File: config.mk
export PLATFORM = ihp-sg13g2
export DESIGN_NAME = transpose_collect
export DESIGN_NICKNAME = d
export VERILOG_FILES = /design/src/rtl/transpose_collect.sv
export SDC_FILE = /design/constraint.sdc
export NUM_CORES = 1
export LEC_CHECK = 0
export ABC_AREA = 0
export BUFFER_PORTS_ARGS = -buffer_cell sg13g2_buf_2
export CAP_MARGIN = 10
export CORE_MARGIN = 20
export CORE_UTILIZATION = 40
export DETAILED_ROUTE_END_ITERATION = 16
export GPL_TIMING_DRIVEN = 0
export HOLD_SLACK_MARGIN = 0.12
export PLACE_DENSITY = 0.63
export SETUP_SLACK_MARGIN = 0.05
export SLEW_MARGIN = 0
export SYNTH_ARGS = -nofsm -noshare
export SYNTH_HDL_FRONTEND = slang
export SYNTH_SLANG_ARGS = --single-unit
File: constraint.sdc
create_clock -name clk -period 1.2 [get_ports clk]
set_input_delay 0.24 -clock clk [delete_from_list [all_inputs] [get_ports clk]]
set_output_delay 0.24 -clock clk [all_outputs]
set_load 0.01 [all_outputs]
File: src/rtl/transpose_collect.sv
// transpose_collect: assembles a serial element stream into DEPTH-wide rows
// with a valid/ready handshake on the row output.
module transpose_collect #(
    parameter int DEPTH = 8,
    parameter int BITS  = 64
) (
    input  logic                   clk,
    input  logic                   rst,
    input  logic                   clr,
    input  logic                   in_valid,
    input  logic signed [BITS-1:0] in_data,
    output logic                   in_ready,
    output logic                   out_valid,
    output logic signed [BITS-1:0] out_data [DEPTH-1:0],
    input  logic                   out_ready
);
    localparam int CW = $clog2(DEPTH + 1);
    logic [CW-1:0] cnt;
    logic signed [BITS-1:0] row [DEPTH-1:0];
    logic free, accept, xfer_last, xfer_full, load;
    always_comb begin
        in_ready  = cnt < CW'(DEPTH);
        free      = !out_valid || out_ready;
        accept    = in_valid && in_ready && !clr;
        xfer_last = accept && free && cnt == CW'(DEPTH - 1);
        xfer_full = !clr && free && cnt == CW'(DEPTH);
        load      = xfer_last || xfer_full;
    end
    always_ff @(posedge clk) begin
        if (rst) begin
            cnt       <= '0;
            out_valid <= 1'b0;
            for (int i = 0; i < DEPTH; i++) begin
                row[i]      <= '0;
                out_data[i] <= '0;
            end
        end else begin
            for (int i = 0; i < DEPTH; i++)
                if (accept && cnt == CW'(i)) row[i] <= in_data;
            // the last element bypasses the buffer so the row leaves one cycle after it arrives
            if (load) begin
                for (int i = 0; i < DEPTH; i++)
                    out_data[i] <= (xfer_last && i == DEPTH - 1) ? in_data : row[i];
                out_valid <= 1'b1;
            end else if (out_ready) begin
                out_valid <= 1'b0;
            end
            cnt <= (clr || load) ? '0 : accept ? cnt + 1'b1 : cnt;
        end
    end
endmodule

File: ihp-sg13g2_excerpts/config.mk
# From ihp-sg13g2/config.mk (excerpt)
# A value set with ?= is a default, which the design's own settings replace.
export DONT_USE_CELLS += \
sg13g2_lgcp_1 \
sg13g2_sighold \
sg13g2_slgcp_1 \
sg13g2_dfrbp_2
export MIN_ROUTING_LAYER    ?= Metal2
export MAX_ROUTING_LAYER    ?= Metal5
File: ihp-sg13g2_excerpts/tech.lef
# From ihp-sg13g2/lef/sg13g2_tech.lef (excerpt)
LAYER Metal1
  TYPE ROUTING ;
  DIRECTION HORIZONTAL ;
  PITCH 0.42 ;
  WIDTH 0.16 ;
END Metal1
LAYER Metal2
  TYPE ROUTING ;
  DIRECTION VERTICAL ;
  PITCH 0.48 ;
  WIDTH 0.20 ;
END Metal2
LAYER Metal3
  TYPE ROUTING ;
  DIRECTION HORIZONTAL ;
  PITCH 0.42 ;
  WIDTH 0.20 ;
END Metal3
LAYER Metal4
  TYPE ROUTING ;
  DIRECTION VERTICAL ;
  PITCH 0.48 ;
  WIDTH 0.20 ;
END Metal4
LAYER Metal5
  TYPE ROUTING ;
  DIRECTION HORIZONTAL ;
  PITCH 0.42 ;
  WIDTH 0.20 ;
END Metal5
# From ihp-sg13g2/lef/sg13g2_stdcell.lef (excerpt)
SITE CoreSite
  CLASS CORE ;
  SIZE 0.48 BY 3.78 ;
END CoreSite
File: ihp-sg13g2_excerpts/setRC.tcl
# From ihp-sg13g2/setRC.tcl (excerpt)
# Resistance in kohm and capacitance in pF, per um of wire. Final timing uses extracted values instead.
set_layer_rc -layer Metal2 -resistance 2.53519E-03 -capacitance 1.69121E-04
set_layer_rc -layer Metal3 -resistance 1.54329E-03 -capacitance 1.82832E-04
set_layer_rc -layer Metal4 -resistance 6.31424E-04 -capacitance 1.66454E-04
set_layer_rc -layer Metal5 -resistance 6.84051E-04 -capacitance 8.57431E-05
set_wire_rc -signal -resistance 2.07259E-03 -capacitance 1.73072E-04
set_wire_rc -clock -resistance 2.48603E-03 -capacitance 1.44812E-04
File: ihp-sg13g2_excerpts/cells.lib
/* Parts of the Liberty data used for synthesis and timing (excerpt, values as in the source). It
   holds, for a selection of cell families, the type with the most instances after synthesis. It
   also covers part of the worst setup path after synthesis. Some of that path's arcs have their
   delay table, with only the index points near the path's slews and loads. Of an arc's conditions,
   only those that set its delay on the path are kept. Further tables are examples, with their first
   few index points only. Other cells, attributes and tables are omitted. */
/* ihp-sg13g2/lib/sg13g2_stdcell_typ_1p20V_25C.lib */
library (sg13g2_stdcell_typ_1p20V_25C) {
  delay_model : table_lookup;
  capacitive_load_unit (1,pf);
  leakage_power_unit : "1pW";
  time_unit : "1ns";
  voltage_unit : "1V";
  nom_temperature : 25;
  nom_voltage : 1.2;
  operating_conditions (sg13g2_stdcell_typ_1p20V_25C) {
    process : 1;
    temperature : 25;
    voltage : 1.2;
  }
  lu_table_template (TIMING_DELAY_7x7ds1) {
    variable_1 : input_net_transition;
    variable_2 : total_output_net_capacitance;
  }
  power_lut_template (passive_POWER_7x1ds1) {
    variable_1 : input_transition_time;
  }
  cell (sg13g2_a21oi_1) {
    area : 9.072;
    cell_leakage_power : 114.477;
    pin (Y) {
      direction : "output";
      function : "!((A1*A2)+B1)";
    }
    pin (A1) {
      direction : "input";
      capacitance : 0.00301392;
    }
    pin (A2) {
      direction : "input";
      capacitance : 0.00304949;
    }
    pin (B1) {
      direction : "input";
      capacitance : 0.00287829;
    }
  }
  cell (sg13g2_a221oi_1) {
    area : 14.5152;
    pin (Y) {
      direction : "output";
      function : "!((A1*A2)+(B1*B2)+C1)";
      timing () {
        related_pin : "B2";
        timing_sense : negative_unate;
        timing_type : combinational;
        when : "(A1 * !A2 * B1 * !C1)";
        cell_rise (TIMING_DELAY_7x7ds1) {
          index_1 ("0.0186, 0.0966");
          index_2 ("0.001, 0.0234");
          values ( \
            "0.107336, 0.3069", \
            "0.136267, 0.33759" \
          );
        }
      }
    }
    pin (A1) {
      direction : "input";
      capacitance : 0.00296655;
    }
    pin (A2) {
      direction : "input";
      capacitance : 0.00300247;
    }
    pin (B1) {
      direction : "input";
      capacitance : 0.00292453;
    }
    pin (B2) {
      direction : "input";
      capacitance : 0.00302059;
    }
    pin (C1) {
      direction : "input";
      capacitance : 0.0028559;
    }
  }
  cell (sg13g2_buf_8) {
    area : 23.5872;
    pin (X) {
      direction : "output";
      function : "A";
      timing () {
        related_pin : "A";
        timing_sense : positive_unate;
        timing_type : combinational;
        cell_fall (TIMING_DELAY_7x7ds1) {
          index_1 ("0.0186, 0.0966");
          index_2 ("0.001, 0.1872, 0.312");
          values ( \
            "0.0630408, 0.128584, 0.164302", \
            "0.100198, 0.166951, 0.202729" \
          );
        }
      }
    }
    pin (A) {
      direction : "input";
      capacitance : 0.00856578;
    }
  }
  cell (sg13g2_dfrbpq_1) {
    area : 48.9888;
    cell_leakage_power : 510.516;
    pin (Q) {
      direction : "output";
      function : "IQ";
    }
    pin (CLK) {
      direction : "input";
      capacitance : 0.00276968;
      internal_power () {
        rise_power (passive_POWER_7x1ds1) {
          index_1 ("0.0186, 0.0966, 0.174");
          values ( \
            "0.0110468, 0.0106605, 0.0106869" \
          );
        }
      }
    }
    pin (D) {
      direction : "input";
      capacitance : 0.00141962;
    }
    pin (RESET_B) {
      direction : "input";
      capacitance : 0.00508666;
    }
    ff (IQ,IQN) {
      clear : "RESET_B'";
      clocked_on : "CLK";
      next_state : "D";
    }
  }
  cell (sg13g2_nand2b_1) {
    area : 9.072;
    pin (Y) {
      direction : "output";
      function : "!(!A_N*B)";
      timing () {
        related_pin : "A_N";
        timing_sense : positive_unate;
        timing_type : combinational;
        cell_fall (TIMING_DELAY_7x7ds1) {
          index_1 ("0.0186, 0.0966, 0.174");
          index_2 ("0.001, 0.0234");
          values ( \
            "0.0626503, 0.158686", \
            "0.0948581, 0.191487", \
            "0.11484, 0.211766" \
          );
        }
      }
    }
    pin (A_N) {
      direction : "input";
      capacitance : 0.00224218;
    }
    pin (B) {
      direction : "input";
      capacitance : 0.00302537;
    }
  }
  cell (sg13g2_nor3_1) {
    area : 9.072;
    cell_leakage_power : 95.0841;
    pin (Y) {
      direction : "output";
      function : "!(A+B+C)";
      timing () {
        related_pin : "B";
        timing_sense : negative_unate;
        timing_type : combinational;
        cell_fall (TIMING_DELAY_7x7ds1) {
          index_1 ("0.0966, 0.174");
          index_2 ("0.001, 0.0234");
          values ( \
            "0.0555303, 0.123415", \
            "0.071386, 0.158705" \
          );
        }
      }
    }
    pin (A) {
      direction : "input";
      capacitance : 0.00301098;
    }
    pin (B) {
      direction : "input";
      capacitance : 0.00302226;
    }
    pin (C) {
      direction : "input";
      capacitance : 0.00289876;
    }
  }
  cell (sg13g2_o21ai_1) {
    area : 9.072;
    cell_leakage_power : 126.64;
    pin (Y) {
      direction : "output";
      function : "!((A1+A2)*B1)";
    }
    pin (A1) {
      direction : "input";
      capacitance : 0.00337155;
    }
    pin (A2) {
      direction : "input";
      capacitance : 0.0033406;
    }
    pin (B1) {
      direction : "input";
      capacitance : 0.00320963;
    }
  }
  cell (sg13g2_or4_1) {
    area : 14.5152;
    pin (X) {
      direction : "output";
      function : "(A+B+C+D)";
      timing () {
        related_pin : "B";
        timing_sense : positive_unate;
        timing_type : combinational;
        cell_fall (TIMING_DELAY_7x7ds1) {
          index_1 ("0.0186, 0.0966");
          index_2 ("0.001, 0.0234");
          values ( \
            "0.181325, 0.268258", \
            "0.207851, 0.294941" \
          );
        }
      }
    }
    pin (A) {
      direction : "input";
      capacitance : 0.00258785;
    }
    pin (B) {
      direction : "input";
      capacitance : 0.00249715;
    }
    pin (C) {
      direction : "input";
      capacitance : 0.00246439;
    }
    pin (D) {
      direction : "input";
      capacitance : 0.00238229;
    }
  }
}
---- Cells and area after synthesis, for the excerpt's cell types ----
instances and area
  cell              count  area of all instances (µm²)
  dfrbpq_1          1029   50409.5
  o21ai_1           704    6386.7
  a21oi_1           448    4064.3
  nor3_1            390    3538.1
  nand2b_1          324    2939.3
  a221oi_1          128    1857.9
  buf_8             54     1273.7
  or4_1             2      29.0
  other types (19)  1709   15151.4
  total             4788   85650.0

---- Cell delays on the worst setup path before layout ----
OpenSTA, ideal clock, no wires.
start of the path
  kind .................................... input port to flip-flop
  input arrival ........................... 0.2400 ns
arcs
  cell      pins    edge in and out  slew at the input (ns)  fanout  output load (pF)  cell delay (ns)
  buf_8     A->X    fall->fall       0.0000                  8       0.0258            0.0628
  nand2b_1  A_N->Y  fall->fall       0.0246                  1       0.0084            0.0970
  buf_8     A->X    fall->fall       0.0628                  8       0.0336            0.0957
  or4_1     B->X    fall->fall       0.0295                  1       0.0084            0.2138
  buf_8     A->X    fall->fall       0.0594                  9       0.0461            0.0985
  buf_16    A->X    fall->fall       0.0339                  10      0.0686            0.0824
  buf_4     A->X    fall->fall       0.0292                  10      0.0296            0.0874
  a221oi_1  B2->Y   fall->rise       0.0374                  1       0.0030            0.1323
  nor3_1    B->Y    rise->fall       0.1082                  1       0.0014            0.0593
end of the path
  data arrival time ....................... 1.1692 ns
  data required time ...................... 1.0744 ns
  path slack .............................. -0.0949 ns

==> flow_summary.json <==
{
  "crit_family": "buffers and inverters",
  "yosys_warnings": 1,
  "wl_per_cell_um": 37.6,
  "worst_ep_arrival_time_ps": 2020,
  "io_buffers": 516,
  "hold_class": "in2reg",
  "placed_cell_area_sq_um": 102000,
  "synth_top_area_share_pct": 58.9,
  "start_util_pct": 40.5,
  "die_h_um": 503,
  "drv_fanout": 1,
  "rsz0062_at_grt": "true",
  "antenna-diode-count": 0,
  "grt_overflow": 0,
  "vias": 43186,
  "tapCellCount": 0,
  "setup-violations-final": 1018,
  "via_per_inst": 6.05,
  "synth.area.mux_share_pct": 0,
  "drtPass1Iterations": 5,
  "clk_pin_slew_worst_paths_ps": 30,
  "synth_seq_cells": 1029,
  "period_share_pct": 144,
  "grt_pass1_wl_mm": 365,
  "crit_path_top_delay_cell": "or4_1",
  "drc": 0,
  "yosysSeqAreaShare_pct": 58.9,
  "violations": "max-fanout violations, negative setup slack",
  "fin_skew_ps": 12.6,
  "grt_antenna_before_repair": 0,
  "cts_tree": "built",
  "synth-main-ff-cell": "dfrbpq_1",
  "fin_crit_ps": 1730,
  "yosys-top-cells-area": "dfrbpq_1, o21ai_1, a21oi_1",
  "die_w_um": 503,
  "avgSynthCellArea_sq_um": 17.9,
  "worstPathRequired_ps": 1490,
  "synth_simple_gate_area_share_pct": 17.3,
  "cts_inserted_buffers": 178,
  "fin_ws_ps": -531,
  "slew_violations": 0,
  "syn_inst": 4788,
  "root_buffer": "buf_16",
  "max_stage_delay_ps": 230,
  "synth_compound_area_share_pct": 15.2,
  "crit_type": "reg2reg",
  "hold_viol": 0,
  "drv_cap": 0,
  "gp_congestion": 0.541,
  "path_cells": "buf_8 -> buf_16 -> nand2b_2 -> buf_8 -> or4_1 -> buf_8 -> buf_16 -> buf_16 -> buf_16 -> buf_2 -> buf_16 -> buf_1 -> a221oi_1 -> nor3_1",
  "drt_iter0_drc": 3049,
  "insertion_delay_ps": 420,
  "stdcell_area_sq_um": 120000,
  "htreeDepth": 5,
  "routed_wl_mm": 268,
  "postRouteAntennaNets": 0,
  "outcome": "finished, violations left",
  "clock-sinks": 1029,
  "cp-start-kind": "register",
  "synth_common_cells": "dfrbpq_1, o21ai_1, a21oi_1",
  "synthXorXnorAreaFrac_pct": 0.0508,
  "area_growth_pct": 40.3,
  "tightest_slew_ps": 577,
  "max-slew-margin-rel_pct": 77.0,
  "grt_pass1_vias": 41880,
  "leakagePower_nw": 6660,
  "rows": 121,
  "worst-path-buf-inv": 10,
  "synth.most_common_cell": "dfrbpq_1",
  "cp-end-kind": "register",
  "irDropWorstVdd_v": 0.0210,
  "clock_path_buffers": 4,
  "dp_hpwl_mm": 214,
  "cpMostUsedCell": "buf_16",
  "finalSetupTns_ps": -358990,
  "track_usage_pct": 13.1,
  "io_pins": 583,
  "die_area_sq_um": 253000,
  "final_core_util_pct": 56.8,
  "core_area_sq_um": 211000,
  "synth.distinct_cells": 27,
  "synth_area_leader_cell": "dfrbpq_1",
  "synth_comb_area_leader": "simple AND/OR/NAND/NOR gates",
  "grt_max_degree": 17,
  "critical_path.max_fanout": 8,
  "power_density_nw_per_um2": 680,
  "layout.nets": 7202,
  "fmax_ghz": 0.578,
  "syn_area_sq_um": 85700,
  "drive_gt1_share_pct": 21.8
}
routing by layer:
metal	wire [um]	track usage (%)	vias to the layer above
Metal5	52	0	-
Metal4	15800	1.02	9
Metal3	114000	20.4	1503
Metal2	138000	32.3	20391
Metal1	-	-	21283
stage by stage:
stage	hold slack, ps	power, W	worst slack (ps)	instances
floorplan	278	0.0481	-57.9	5816
CTS	122	0.0816	-608	7073
finish	221	0.0817	-531	7133
global placement	286	0.0488	-625	6332
global route	145	0.0832	-608	7133
detailed placement	289	0.0489	-1720	6823
path summary, 6_finish.rpt:
path | depth (start not counted) | start | slack, ps | endpoint
setup / recovery | 14 | cnt[3] | -530 | out_data[459]
hold / removal | 3 | in_data[5] | 220 | row[1][69]
setup reg to reg | 14 | cnt[3] | -530 | out_data[459]
hold reg to reg | 2 | row[1][43] | 290 | out_data[299]
worst reg2reg max path, delay by kind of cell, from the launching register on:
kind / cells / stage delay (ps)
simple gates: 3 / 420
compound gates: 1 / 160
flops: 1 / 180
buf+inv: 10 / 860
area by class of cell:
type	instances	area, sq um
multi-input combinational	3048	28600
fill	11062	91300
inverter	130	708
clock buffer	180	8140
tie	1029	7470
timing repair buffer	1154	15900
buffer	563	8980
sequential	1029	50400
sequential cells by signal, indices dropped and copies added (netlist names):
register and cells:
out_data 512, row 512, cnt 4, out_valid 1
cells in the final DEF (no fill, tap or decap), types with 324 or more instances in the layout:
master    count
buf_2       739
buf_16      340
nor3_1      380
a21oi_1     443
nand2b_1    324
dfrbpq_1   1028
nand2_1     379
tiehi      1029
buf_1       418
o21ai_1     704
power by group:
| group | total, W | switching (W) | internal, W |
|---|---|---|---|
| clock network | 0.0330 | 0.0112 | 0.0218 |
| logic | 0.00205 | 0.00151 | 0.000541 |
| registers | 0.0467 | 0.0000504 | 0.0466 |
logic make-up (layout without fill, tap and decap cells):
group,after synthesis,after routing
AOI/OAI and AO/OA,1344,1344
buffers and inverters,710,2027
and+or+nand+nor,1701,1701
DFF,1029,1029
xor gates and xnor gates,3,3
other,1,1029
timing repair:
action,4_1_cts,5_1_grt
endpoints found under the setup margin,1030,1039
hold buffers,5,0
gates resized for setup,533,595
endpoints found under the hold margin,14,0
pin swaps,221,287
gates cloned,0,0
setup buffers,65,81
Note: power is estimated with default switching activity, not from simulation.
